File: config.mk
export PLATFORM = asap7
export DESIGN_NAME = vga_pattern_engine
export DESIGN_NICKNAME = d
export VERILOG_FILES = /design/src/rtl/vga_pattern_engine.sv
export SDC_FILE = /design/constraint.sdc
export NUM_CORES = 1
export LEC_CHECK = 0
export BUFFER_PORTS_ARGS = -buffer_cell BUFx2_ASAP7_75t_R
export CORE_MARGIN = 1
export CORE_UTILIZATION = 53
export CORNER = BC
export DETAILED_ROUTE_END_ITERATION = 10
export PLACE_DENSITY = 0.84
export SLEW_MARGIN = 5
export SYNTH_ARGS = -nofsm -noshare
export SYNTH_HDL_FRONTEND = slang
export SYNTH_SLANG_ARGS = --single-unit
File: constraint.sdc
# times in ps, capacitances in fF
create_clock -name iVGA_CLK -period 200 [get_ports iVGA_CLK]
set_clock_uncertainty 5 [all_clocks]
set_input_delay 20 -clock iVGA_CLK [delete_from_list [all_inputs] [get_ports iVGA_CLK]]
set_output_delay 20 -clock iVGA_CLK [all_outputs]
set_load 5 [all_outputs]
File: src/rtl/vga_pattern_engine.sv
// VGA timing generator with a selectable test pattern (solid, colour bars, checkerboard, gradient).
// Optional build macro VGA_BORDER_EN forces a one-pixel all-ones frame border around the visible area.
module vga_pattern_engine #(
    parameter int   H_ACTIVE = 640,
    parameter int   H_FP     = 16,
    parameter int   H_SYNC   = 96,
    parameter int   H_BP     = 48,
    parameter int   V_ACTIVE = 480,
    parameter int   V_FP     = 10,
    parameter int   V_SYNC   = 2,
    parameter int   V_BP     = 33,
    parameter logic HS_POL   = 1'b0,
    parameter logic VS_POL   = 1'b0,
    parameter int   COLOR_W  = 4,
    parameter int   CHK_LOG2 = 5,
    parameter int   XY_W     = 11
) (
    input  logic                   iVGA_CLK,
    input  logic                   iRST_n,
    input  logic [1:0]             iMode,
    input  logic [3*COLOR_W-1:0]   iSolid,
    output logic                   oHS,
    output logic                   oVS,
    output logic                   oDE,
    output logic [COLOR_W-1:0]     oRed,
    output logic [COLOR_W-1:0]     oGreen,
    output logic [COLOR_W-1:0]     oBlue,
    output logic [XY_W-1:0]        oX,
    output logic [XY_W-1:0]        oY,
    output logic [15:0]            oFrame
);

    localparam int H_TOTAL = H_ACTIVE + H_FP + H_SYNC + H_BP;
    localparam int V_TOTAL = V_ACTIVE + V_FP + V_SYNC + V_BP;
    localparam int BAR_W   = H_ACTIVE / 8;
    localparam int RGB_W   = 3 * COLOR_W;

    localparam logic [XY_W-1:0] H_LAST   = XY_W'(H_TOTAL - 1);
    localparam logic [XY_W-1:0] V_LAST   = XY_W'(V_TOTAL - 1);
    localparam logic [XY_W-1:0] H_ACT    = XY_W'(H_ACTIVE);
    localparam logic [XY_W-1:0] V_ACT    = XY_W'(V_ACTIVE);
    localparam logic [XY_W-1:0] HS_START = XY_W'(H_ACTIVE + H_FP);
    localparam logic [XY_W-1:0] HS_END   = XY_W'(H_ACTIVE + H_FP + H_SYNC);
    localparam logic [XY_W-1:0] VS_START = XY_W'(V_ACTIVE + V_FP);
    localparam logic [XY_W-1:0] VS_END   = XY_W'(V_ACTIVE + V_FP + V_SYNC);
    localparam logic [XY_W-1:0] BAR_LAST = XY_W'(BAR_W - 1);

    // Counters and per-frame latched configuration
    logic [XY_W-1:0]  r_h_cnt;
    logic [XY_W-1:0]  r_v_cnt;
    logic [XY_W-1:0]  r_bar_pos;
    logic [2:0]       r_bar_idx;
    logic [1:0]       r_mode;
    logic [RGB_W-1:0] r_solid;
    logic [15:0]      r_frame;

    logic w_h_last;
    logic w_v_last;
    logic w_frame_end;

    assign w_h_last    = (r_h_cnt == H_LAST);
    assign w_v_last    = (r_v_cnt == V_LAST);
    assign w_frame_end = w_h_last && w_v_last;

    always_ff @(posedge iVGA_CLK or negedge iRST_n) begin
        if (!iRST_n) begin
            r_h_cnt   <= '0;
            r_v_cnt   <= '0;
            r_bar_pos <= '0;
            r_bar_idx <= '0;
            r_mode    <= '0;
            r_solid   <= '0;
            r_frame   <= '0;
        end else begin
            if (w_h_last) begin
                r_h_cnt <= '0;
                r_v_cnt <= w_v_last ? '0 : r_v_cnt + 1'b1;
            end else begin
                r_h_cnt <= r_h_cnt + 1'b1;
            end

            // Bar tracker follows h_cnt; it saturates at bar 7 for any remainder pixels
            if (w_h_last) begin
                r_bar_pos <= '0;
                r_bar_idx <= '0;
            end else if (r_bar_pos == BAR_LAST) begin
                r_bar_pos <= '0;
                if (r_bar_idx != 3'd7) begin
                    r_bar_idx <= r_bar_idx + 3'd1;
                end
            end else begin
                r_bar_pos <= r_bar_pos + 1'b1;
            end

            if (w_frame_end) begin
                r_mode  <= iMode;
                r_solid <= iSolid;
                r_frame <= r_frame + 16'd1;
            end
        end
    end

    // Stage 1: decode the current counts
    logic               w_de;
    logic               w_hs_act;
    logic               w_vs_act;
    logic               w_chk;
    logic [COLOR_W-1:0] w_grad;

    assign w_de     = (r_h_cnt < H_ACT) && (r_v_cnt < V_ACT);
    assign w_hs_act = (r_h_cnt >= HS_START) && (r_h_cnt < HS_END);
    assign w_vs_act = (r_v_cnt >= VS_START) && (r_v_cnt < VS_END);
    assign w_chk    = r_h_cnt[CHK_LOG2] ^ r_v_cnt[CHK_LOG2];

    generate
        if (XY_W >= COLOR_W + 4) begin : g_grad_full
            assign w_grad = r_h_cnt[COLOR_W+3:4];
        end else if (XY_W > 4) begin : g_grad_pad
            assign w_grad = {{(COLOR_W + 4 - XY_W){1'b0}}, r_h_cnt[XY_W-1:4]};
        end else begin : g_grad_zero
            assign w_grad = '0;
        end
    endgenerate

    logic               r_s1_de;
    logic               r_s1_hs;
    logic               r_s1_vs;
    logic               r_s1_chk;
    logic [2:0]         r_s1_bar;
    logic [COLOR_W-1:0] r_s1_grad;
    logic [1:0]         r_s1_mode;
    logic [RGB_W-1:0]   r_s1_solid;
    logic [XY_W-1:0]    r_s1_x;
    logic [XY_W-1:0]    r_s1_y;

`ifdef VGA_BORDER_EN
    logic w_border;
    logic r_s1_border;

    assign w_border = (r_h_cnt == '0) || (r_h_cnt == XY_W'(H_ACTIVE - 1)) ||
                      (r_v_cnt == '0) || (r_v_cnt == XY_W'(V_ACTIVE - 1));

    always_ff @(posedge iVGA_CLK or negedge iRST_n) begin
        if (!iRST_n) begin
            r_s1_border <= 1'b0;
        end else begin
            r_s1_border <= w_border;
        end
    end
`endif

    always_ff @(posedge iVGA_CLK or negedge iRST_n) begin
        if (!iRST_n) begin
            r_s1_de    <= 1'b0;
            r_s1_hs    <= ~HS_POL;
            r_s1_vs    <= ~VS_POL;
            r_s1_chk   <= 1'b0;
            r_s1_bar   <= '0;
            r_s1_grad  <= '0;
            r_s1_mode  <= '0;
            r_s1_solid <= '0;
            r_s1_x     <= '0;
            r_s1_y     <= '0;
        end else begin
            r_s1_de    <= w_de;
            r_s1_hs    <= w_hs_act ? HS_POL : ~HS_POL;
            r_s1_vs    <= w_vs_act ? VS_POL : ~VS_POL;
            r_s1_chk   <= w_chk;
            r_s1_bar   <= r_bar_idx;
            r_s1_grad  <= w_grad;
            r_s1_mode  <= r_mode;
            r_s1_solid <= r_solid;
            r_s1_x     <= r_h_cnt;
            r_s1_y     <= r_v_cnt;
        end
    end

    // Stage 2: pick the pattern colour and register every output together
    logic [2:0]       w_bar_rgb;
    logic [RGB_W-1:0] w_pix;

    always_comb begin
        w_bar_rgb = 3'b000;
        case (r_s1_bar)
            3'd0:    w_bar_rgb = 3'b111;
            3'd1:    w_bar_rgb = 3'b110;
            3'd2:    w_bar_rgb = 3'b011;
            3'd3:    w_bar_rgb = 3'b010;
            3'd4:    w_bar_rgb = 3'b101;
            3'd5:    w_bar_rgb = 3'b100;
            3'd6:    w_bar_rgb = 3'b001;
            default: w_bar_rgb = 3'b000;
        endcase
    end

    always_comb begin
        w_pix = '0;
        case (r_s1_mode)
            2'd0:    w_pix = r_s1_solid;
            2'd1:    w_pix = {{COLOR_W{w_bar_rgb[2]}}, {COLOR_W{w_bar_rgb[1]}}, {COLOR_W{w_bar_rgb[0]}}};
            2'd2:    w_pix = {RGB_W{r_s1_chk}};
            default: w_pix = {r_s1_grad, r_s1_grad, r_s1_grad};
        endcase
`ifdef VGA_BORDER_EN
        if (r_s1_border) begin
            w_pix = '1;
        end
`endif
        if (!r_s1_de) begin
            w_pix = '0;
        end
    end

    logic             r_hs;
    logic             r_vs;
    logic             r_de;
    logic [RGB_W-1:0] r_rgb;
    logic [XY_W-1:0]  r_x;
    logic [XY_W-1:0]  r_y;

    always_ff @(posedge iVGA_CLK or negedge iRST_n) begin
        if (!iRST_n) begin
            r_hs  <= ~HS_POL;
            r_vs  <= ~VS_POL;
            r_de  <= 1'b0;
            r_rgb <= '0;
            r_x   <= '0;
            r_y   <= '0;
        end else begin
            r_hs  <= r_s1_hs;
            r_vs  <= r_s1_vs;
            r_de  <= r_s1_de;
            r_rgb <= w_pix;
            r_x   <= r_s1_x;
            r_y   <= r_s1_y;
        end
    end

    assign oHS    = r_hs;
    assign oVS    = r_vs;
    assign oDE    = r_de;
    assign oRed   = r_rgb[RGB_W-1:2*COLOR_W];
    assign oGreen = r_rgb[2*COLOR_W-1:COLOR_W];
    assign oBlue  = r_rgb[COLOR_W-1:0];
    assign oX     = r_x;
    assign oY     = r_y;
    assign oFrame = r_frame;

endmodule

## After elaboration in Yosys (flattened, before gate mapping)

Index checks and enable logic that the tools add are counted.
Widths: inputs -> output; s select.

| storage, ports and cells | value |
|---|---|
| register bits after elaboration | 150 |
| latch bits | 0 |
| memory bits (writable) | 0 |
| bits in read-only memories | 0 |
| input bits | 16 |
| logic and storage cells | 68 |
| memories | 0 |

| operators by class | value |
|---|---|
| add/sub/neg operators | 5 |
| multipliers | 0 |
| div/mod/pow operators | 0 |
| $lt $le $gt $ge | 6 |
| equality and inequality tests | 12 |
| shift operators | 0 |
| muxes and demuxes | 12 |
| bitwise logic cells | 1 |
| reductions and logical operators | 9 |

Operator list:

| operator | number |
|---|---|
| $mux 11 | 4 |
| $pmux 12 s3 | 1 |
| $add 11x1->11 const B | 3 |
| $eq 11x10->1 const B | 2 |
| $lt 11x10->1 const B | 2 |
| $lt 11x9->1 const B | 2 |
| $pmux 3 s7 | 1 |
| $add 16x1->16 const B | 1 |
| $mux 12 | 1 |
| $eq 11x7->1 const B | 1 |
| $ge 11x10->1 const B | 1 |
| $ge 11x9->1 const B | 1 |
| $eq 3x3->1 const B | 3 |
| $mux 3 | 3 |
| $eq 3x2->1 const B | 2 |
| $logic_and 1x1->1 | 4 |
| $reduce_bool 2->1 | 2 |
| $add 3x1->3 const B | 1 |
| $eq 3x1->1 const B | 1 |
| $logic_not 3->1 | 1 |
| $ne 3x3->1 const B | 1 |
| $eq 2x1->1 const B | 1 |
| $eq 2x2->1 const B | 1 |
| $logic_not 2->1 | 1 |
| 3 further kinds | 4 |

## Depth between registers and ports, before layout

Gate-level depths: netlist (run 1).

| depth | value |
|---|---|
| depth after elaboration | 4 |
| depth in mapped cells | 7 |

## Worst setup path after synthesis (run 1)

No wires, ideal clock.

| timing path | value |
|---|---|
| path type | reg-to-reg |
| start | register r_bar_pos[0] |
| end | register r_bar_pos[10] |
| setup time | 14.6 ps |
| arrival | 198.9 ps |
| path slack | -18.5 ps |
| stages on the path, launching flop included | 6 |
| buffers on the path | 0 |
| cell sequence | DFFASRHQNx1 OR4x1 OR4x1 OR4x1 XOR2x2 AND2x2 |

| between the ends | value |
|---|---|
| word-level cells in the longest chain between the ends | 3 |
| elaborated cells between the ends (all ways) | 4 |

RTL lines:

| element | line | text |
|---|---|---|
| start, declared | 51 | `logic [XY_W-1:0] r_bar_pos;` |
| start signal, assigned | 92 | `r_bar_pos <= r_bar_pos + 1'b1;` |
| $add 11x1->11 or $eq 11x7->1 (tied branches) | 92, 86 |  |
| $mux 11 (*) | 86 | `end else if (r_bar_pos == BAR_LAST) begin` |
| $mux 11 (*) | 83 | `if (w_h_last) begin` |

Mark *: on every way between the ends. The rest lies on a longest branch, timed or not.
A chain may end at the register's enable or synchronous reset.

## Worst setup path in the final report (run 1)

| timing path | value |
|---|---|
| start | register r_h_cnt[10] |
| end | register r_v_cnt[8] |

| between the ends | value |
|---|---|
| word-level cells in the longest chain between the ends | 1 |

RTL lines:

| element | line | text |
|---|---|---|
| start, declared | 49 | `logic [XY_W-1:0] r_h_cnt;` |
| start signal, assigned | 79 | `r_h_cnt <= r_h_cnt + 1'b1;` |
| $eq 11x10->1 | 61 | `assign w_h_last = (r_h_cnt == H_LAST);` |
| end signal, assigned | 77 | `r_v_cnt <= w_v_last ? '0 : r_v_cnt + 1'b1;` |
| end, declared | 50 | `logic [XY_W-1:0] r_v_cnt;` |

No other way between the ends.

==> summary.txt, run 1 <==
Placed design
  – Post-DP HPWL: 978 um
  – GPL Wtd Cong: 0.554
  – Post-place instance area: 101 um2
  – IO buf count: slightly below 70
  – Dpl cells: 824
  – Post-place setup slack: -1.83 ps

Final layout
  – Fill cells: 620
  – Register area: 55.3 um2
  – Area of the multi-input gates: 23.2 um2
  – Post-layout nets: 829
  – Ant diodes: 0
  – Post-Layout Cell Count: 918
  – P&R area growth vs syn: 32.6%
  – Share of layout cells above drive strength 1: between 30% and 40%
  – Finished Cell Area: between 100 and 150 um2

CTS
  – Clk pin slew, worst setup/hold paths: 12 ps
  – Clock latency at the later pin of the worst-skew pair: 63 ps
  – Clock buffer depth: 2
  – CTS Buf Count: 17
  – Clk Tree Root Cell: BUFx4
  – CTS tree: done
  – H-tree Lvls: 4
  – Number of clock sinks: 146

Drt
  – Drt via density: 6.01
  – Routed wire per std cell: 1.71 um
  – DRC: 0
  – Initial drt markers: 185
  – DR pass1 iterations: 4
  – Via count: 5,520
  – Final WL: between 1500 and 2000 um
  – Antenna-violating nets left: 0

Power
  – Worst vdd ir: 0.00656 V
  – NetSw: around 0.52 mW
  – Cell leakage power: 56.6 nW
  – Sequential group share of total power: 37.2%
  – Combinational Power Share: 4.5%
  – Pwr dens: 15,500 nW/um2
  – Internal Pwr Total: approximately 1.2 mW
  – Pwr Total: 1.73 mW
  – Net Sw Frac: between 30% and 40%
  – Clock network power share: 58.3%

Synthesis
  – Xor and xnor area share after synthesis: 5.85%
  – Post-synthesis adder-cell area fraction: 0%
  – Post-synth top cells: DFFASRHQNx1, INVx1, OR3x1
  – Seq/Total Area, Yosys: 65.7%
  – Largest area contributor in the netlist: DFFASRHQNx1
  – Post-synthesis cell area: 84.3 um2
  – Post-Synthesis Cells: approximately 490
  – Main combinational cell family by area after synthesis: simple AND/OR/NAND/NOR gates
  – Synth unique cells: 29
  – Register bit total from synthesis: 146
  – Top cell type's share of synthesized area: 65.7%
  – Synth area leaders: DFFASRHQNx1, INVx1, XNOR2x2
  – Compound-Gate Fraction of Synth Area: 5.33%
  – Synth Area per Inst: about 0.17 um2
  – Ys flop type: DFFASRHQNx1
  – Async S/R FF share, synth: 100%
  – Simple-gate share of the synthesized area: about 16%
  – Synth Warn #: 1
  – Most numerous cell in the Yosys netlist: DFFASRHQNx1

STA
  – Unrepaired setup endpoints after global routing: yes
  – Setup ws final: -4.35 ps
  – Final period util: 102%
  – Hold Fails Final Rpt: 0
  – Final setup viols: 11
  – Rel. slew slack: 69.2%
  – Slew Limit Fails: 0
  – Max frequency: between 4000 and 5000 MHz
  – Tmin final: 204 ps
  – Worst Tran Pin Value: 98.6 ps

Worst setup path
  – CP top delay family: simple AND/OR/NAND/NOR gates
  – Crit path required time: 242 ps
  – Critical path buffers and inverters: 1
  – Crit path top cell by count: OR4x1
  – Worst setup EP type: flip-flop
  – Crit-path cells: INVx1 > OR5x1 > OR4x1 > OR4x1 > XNOR2x1
  – Worst Setup Start Kind: flip-flop
  – Critical path class: flip-flop to flip-flop
  – Worst Path Max Fanout: 4
  – Worst Path Arrival: 246 ps
  – CP peak stage delay: ~50 ps
  – Critical path's slowest cell: DFFASRHQNx1

Floorplanning
  – Initial Util: 53.9%
  – Die X-Extent: approximately 15 um
  – Row cnt: 46
  – Die area: 213 um2
  – Core area: 156 um2
  – Die H: approximately 15 um
  – IO Pins: 69

Min path
  – HP Class: primary input to flip-flop

Run status
  – Failing checks: negative setup slack
  – Status: finished with violations

Global routing
  – Global-route wire length before repair: 2480 um
  – GRT Residual Overflow: 0
  – Gr usage total: 9.18%
  – Largest net degree at the start of global routing: 46
  – Vias in the first global route: 5,277

Job
  – Number of max-cap violations: 0
==> power by group through the flow <==
| stage | logic (mW) | clock network [mW] | registers (mW) |
|---|---|---|---|
| after floorplan | 0.0250 | 0 | 0.659 |
| after global placement | 0.0559 | 0 | 0.659 |
| after detailed placement | 0.0564 | 0 | 0.659 |
| after CTS | 0.0735 | 1.01 | 0.644 |
| after global routing | 0.0831 | 1.05 | 0.643 |
| final | 0.0777 | 1.01 | 0.644 |
==> cells by family (layout without fill, tap and decap cells) <==
family	Yosys count	count (layout)
AOI/OAI and AO/OA	43	43
xor gates and xnor gates	30	30
buffers and inverters	130	323
and+or+nand+nor	137	138
other	1	146
DFF	146	146
==> sequential cells by signal, summed over array words and instances, names as in the netlist, 2 cells and up <==
signal	flops
oX	11
r_v_cnt	11
r_s1_mode	2
r_h_cnt	11
oFrame	16
r_mode	2
r_s1_solid	12
r_bar_idx	3
r_s1_bar	3
r_bar_pos	11
r_s1_x	11
r_rgb	12
r_solid	12
r_s1_y	11
oY	11
==> final cells by class <==
type / count / share of cell area (%)
flip-flops and latches: 146 / 49.5
multi-input cells: 211 / 20.7
repair buffers: 171 / 12.4
tie cells: 146 / 5.72
inverters: 120 / 4.70
clock buffers: 19 / 3.24
well taps: 92 / 2.40
clock inverters: 13 / 1.25
==> cells in the final DEF, fill, tap and decap left out, types with 6 or more instances in the layout <==
| master | n |
|---|---|
| DFFASRHQNx1 | 146 |
| BUFx3 | 54 |
| INVx5 | 6 |
| TIEHIx1 | 146 |
| NOR2x1 | 16 |
| XNOR2x2 | 18 |
| AO21x1 | 18 |
| OAI21x1 | 9 |
| OA211x2 | 12 |
| OR4x1 | 17 |
| NAND2x1 | 12 |
| OR3x1 | 25 |
| XNOR2x1 | 8 |
| AND2x2 | 25 |
| AND3x1 | 18 |
| BUFx10 | 16 |
| BUFx2 | 109 |
| OR5x1 | 7 |
| INVx1 | 120 |
| BUFx6f | 9 |
==> worst register-to-register path, stage delays in order, from the launching register on <==
cell and delay, ps:
DFFASRHQNx1 51, INVx1 14, OR5x1 42, OR4x1 35, OR4x1 33, XNOR2x1 10
==> stage by stage <==
| step | hold slack (ps) | utilization, % | setup TNS (ps) |
|---|---|---|---|
| after floorplan | -10.8 | - | -118 |
| after global placement | 22.2 | 64.8 | 0 |
| after detailed placement | 21.8 | 64.8 | -3.02 |
| after CTS | 0.273 | 70.6 | -6.23 |
| after global routing | 0.00769 | 71.5 | -51.2 |
| final | 3.35 | 71.5 | -15.8 |
==> worst paths after layout <==
path	endpoint	slack [ps]	cells past startpoint	startpoint
max	r_v_cnt[8]$_DFFE_PN0P_	-4	5	r_h_cnt[10]$_DFF_PN0_
min	r_mode[0]$_DFFE_PN0P_	3	5	iMode[0]
max reg2reg	r_v_cnt[8]$_DFFE_PN0P_	-4	5	r_h_cnt[10]$_DFF_PN0_
min reg2reg	oY[5]$_DFF_PN0_	24	1	r_s1_y[5]$_DFF_PN0_
max in group asynchronous	r_s1_hs$_DFF_PN1_	122	5	iRST_n
min in group asynchronous	r_s1_x[10]$_DFF_PN0_	3	5	iRST_n
==> what timing repair did <==
action	CTS	global route
setup buffers	9	11
hold endpoints to repair	83	1
endpoints found under the setup margin	21	34
hold buffers	40	1
gates cloned	1	0
gates resized for setup	3	3
pin swaps	7	11
==> routing by layer <==
metal	wire length [um]	share of wire, %	global-route usage (%)	up-vias
M6	0	0	0	0
M2	462	29	18.6	3018
M5	77	4.9	4.01	0
M7	0	0	0	-
M3	863	55	19.9	425
M1	-	-	-	2011
M4	164	10	2.43	66
(Power assumes the default switching activity.)
==> run 2, diff against run 1 <==
--- a/config.mk
+++ b/config.mk
@@ -11,6 +11,7 @@
 export CORNER = BC
 export DETAILED_ROUTE_END_ITERATION = 10
 export PLACE_DENSITY = 0.84
+export SETUP_SLACK_MARGIN = 15.0
 export SLEW_MARGIN = 5
 export SYNTH_ARGS = -nofsm -noshare
 export SYNTH_HDL_FRONTEND = slang
==> summary.txt, run 2 (synthesis results as in run 1) <==
Worst setup path
  – Worst Path Max Fanout: 4 (unchanged)
  – CP top delay family: simple AND/OR/NAND/NOR gates
  – Crit-path cells: OR4x2 > OR2x2 > OR4x1 > OR4x1 > XNOR2x1
  – Worst Path Arrival: 247 ps (about the same)
  – CP peak stage delay: 43 ps (-8 ps)
  – Worst Setup Start Kind: flip-flop
  – Critical path buffers and inverters: 0 (-1)
  – Crit path top cell by count: OR4x1
  – Crit path required time: 241 ps (about the same)
  – Worst setup EP type: flip-flop
  – Critical path class: flip-flop to flip-flop
  – Critical path's slowest cell: DFFASRHQNx1

Floorplanning
  – Die H: 14.6 um (unchanged)
  – Die area: 213 um2 (unchanged)
  – Row cnt: 46 (unchanged)
  – Die X-Extent: 14.6 um (unchanged)
  – Initial Util: 53.9% (unchanged)
  – Core area: 156 um2 (unchanged)
  – IO Pins: 69 (unchanged)

STA
  – Unrepaired setup endpoints after global routing: yes
  – Worst hold slack: 3.11 ps (-0.243 ps)
  – Final period util: 103% (+0.71 points)
  – Worst Tran Pin Value: 107 ps (+8.75 ps)
  – Final setup viols: 24 (+13)
  – Max frequency: 4860 MHz (-0.69%)
  – Rel. slew slack: 66.5% (-2.7 points)
  – Tmin final: 206 ps (+1.42 ps)
  – Setup ws final: -5.78 ps (-1.42 ps)
  – Hold Fails Final Rpt: 0 (unchanged)
  – Setup TNS: -77.3 ps (-61.6 ps)
  – Slew Limit Fails: 0 (unchanged)

Final layout
  – Share of layout cells above drive strength 1: 33.0% (-0.45 points)
  – Post-layout nets: 825 (-0.48%)
  – Fill cells: 628 (+1.3%)
  – Area of the multi-input gates: 24.0 um2 (+3.7%)
  – Ant diodes: 0 (unchanged)
  – Most frequent cells in the layout: DFFASRHQNx1, TIEHIx1, INVx1, BUFx2, BUFx3
  – Post-Layout Cell Count: 914 (-0.44%)
  – Register area: 55.3 um2 (unchanged)
  – Finished Cell Area: 113 um2 (+0.70%)
  – P&R area growth vs syn: 33.6%
  – Max FFs per register: 16 (unchanged)

CTS
  – Number of clock sinks: 146 (unchanged)
  – H-tree Lvls: 4 (unchanged)
  – Clk Tree Root Cell: BUFx4
  – Clock latency at the later pin of the worst-skew pair: 63 ps (about the same)
  – Clock buffer depth: 2 (unchanged)
  – CTS tree: done
  – Clk pin slew, worst setup/hold paths: 12 ps (about the same)
  – CTS Buf Count: 17 (unchanged)

Global routing
  – Global-route wire length before repair: 2440 um (-1.5%)
  – Largest net degree at the start of global routing: 31 (-33%)
  – Vias in the first global route: 5,218 (-1.1%)
  – GRT Residual Overflow: 0 (unchanged)
  – Gr usage total: 9.03% (-0.15 points)

Drt
  – Drt via density: 6.01 (about the same)
  – Antenna-violating nets left: 0 (unchanged)
  – DR pass1 iterations: 4 (unchanged)
  – Routed wire per std cell: 1.66 um (-3.0%)
  – Via count: 5,491 (-0.53%)
  – Initial drt markers: 137 (-26%)
  – DRC: 0 (unchanged)
  – Final WL: 1520 um (-3.4%)

Min path
  – HP Class: primary input to asynchronous set/reset pin

Power
  – Clock network power share: 59.8% (+1.5 points)
  – Internal Pwr Total: 1.32 mW (+9.6%)
  – Pwr dens: 16,000 nW/um2 (+3.1%)
  – NetSw: 0.475 mW (-9.3%)
  – Sequential group share of total power: 35.8% (-1.4 points)
  – Worst vdd ir: 0.00632 V (-3.6%)
  – Cell leakage power: 58.4 nW (+3.2%)
  – Net Sw Frac: 26.4% (-3.8 points)
  – Combinational Power Share: 4.4% (about the same)

Placed design
  – Post-place instance area: 101 um2 (+0.20%)
  – GPL Wtd Cong: 0.554 (about the same)
  – Post-DP HPWL: 1010 um (+3.6%)
  – IO buf count: 68 (unchanged)
  – Post-place setup slack: -2.61 ps (-0.776 ps)
  – Dpl cells: 827 (+0.36%)

Job
  – Number of max-cap violations: 0 (unchanged)

Run status
  – Status: finished with violations
  – Failing checks: negative setup slack
-- run 2: power by group through the flow --
| stage | Combinational [mW] | Sequential (mW) | Clock, mW |
|---|---|---|---|
| after floorplan | 0.0250 | 0.659 | 0 |
| after global placement | 0.0566 | 0.659 | 0 |
| after detailed placement | 0.0571 | 0.659 | 0 |
| after CTS | 0.0726 | 0.645 | 1.08 |
| after global routing | 0.0839 | 0.644 | 1.12 |
| final | 0.0786 | 0.645 | 1.08 |
-- run 2: what timing repair did --
action	4_1_cts	5_1_grt
gates cloned	2	0
hold buffers	33	8
pin swaps	20	8
setup endpoints to repair	53	59
gates resized for setup	29	2
endpoints found under the hold margin	44	8
setup buffers	9	3
-- run 2: cell type report --
cell class / instances / share of cell area (%)
clock buffers: 25 / 4.16
clock inverters: 7 / 0.479
inverters: 120 / 4.66
multi-input cells: 211 / 21.3
flip-flops and latches: 146 / 49.2
well taps: 92 / 2.38
tie cells: 146 / 5.68
repair buffers: 167 / 12.1
-- run 2: layer usage --
| metal | wire length [um] | GRT usage, % | vias up | part of all wire, % |
|---|---|---|---|---|
| M4 | 175 | 3.20 | 60 | 12 |
| M1 | - | - | 2006 | - |
| M3 | 832 | 19.7 | 397 | 55 |
| M7 | 0 | 0 | - | 0 |
| M6 | 0 | 0 | 0 | 0 |
| M5 | 46 | 3.06 | 0 | 3.0 |
| M2 | 460 | 18.2 | 3028 | 30 |
-- run 2: worst register-to-register path: stages (launching register included) --
cell         delay [ps]
DFFASRHQNx1          43
OR4x2                41
OR2x2                25
OR4x1                31
OR4x1                32
XNOR2x1              10
-- run 2: through the flow --
stage | total power, mW | utilization, %
2_1_floorplan | 0.685 | -
3_3_place_gp | 0.716 | 64.9
3_5_place_dp | 0.717 | 64.9
4_1_cts | 1.80 | 71.4
5_1_grt | 1.85 | 72.0
6_report | 1.80 | 72.0
-- run 2: final timing paths --
check	cells after the start	from	endpoint	slack (ps)
setup / recovery	5	r_h_cnt[3]$_DFF_PN0_	r_v_cnt[8]$_DFFE_PN0P_	-6
hold / removal	5	iRST_n	oFrame[13]$_DFFE_PN0P_	3
setup reg to reg	5	r_h_cnt[3]$_DFF_PN0_	r_v_cnt[8]$_DFFE_PN0P_	-6
hold reg to reg	1	r_s1_y[3]$_DFF_PN0_	oY[3]$_DFF_PN0_	23
max in group asynchronous	5	iRST_n	oVS$_DFF_PN1_	109
min in group iVGA_CLK	5	iMode[1]	r_mode[1]$_DFFE_PN0P_	4
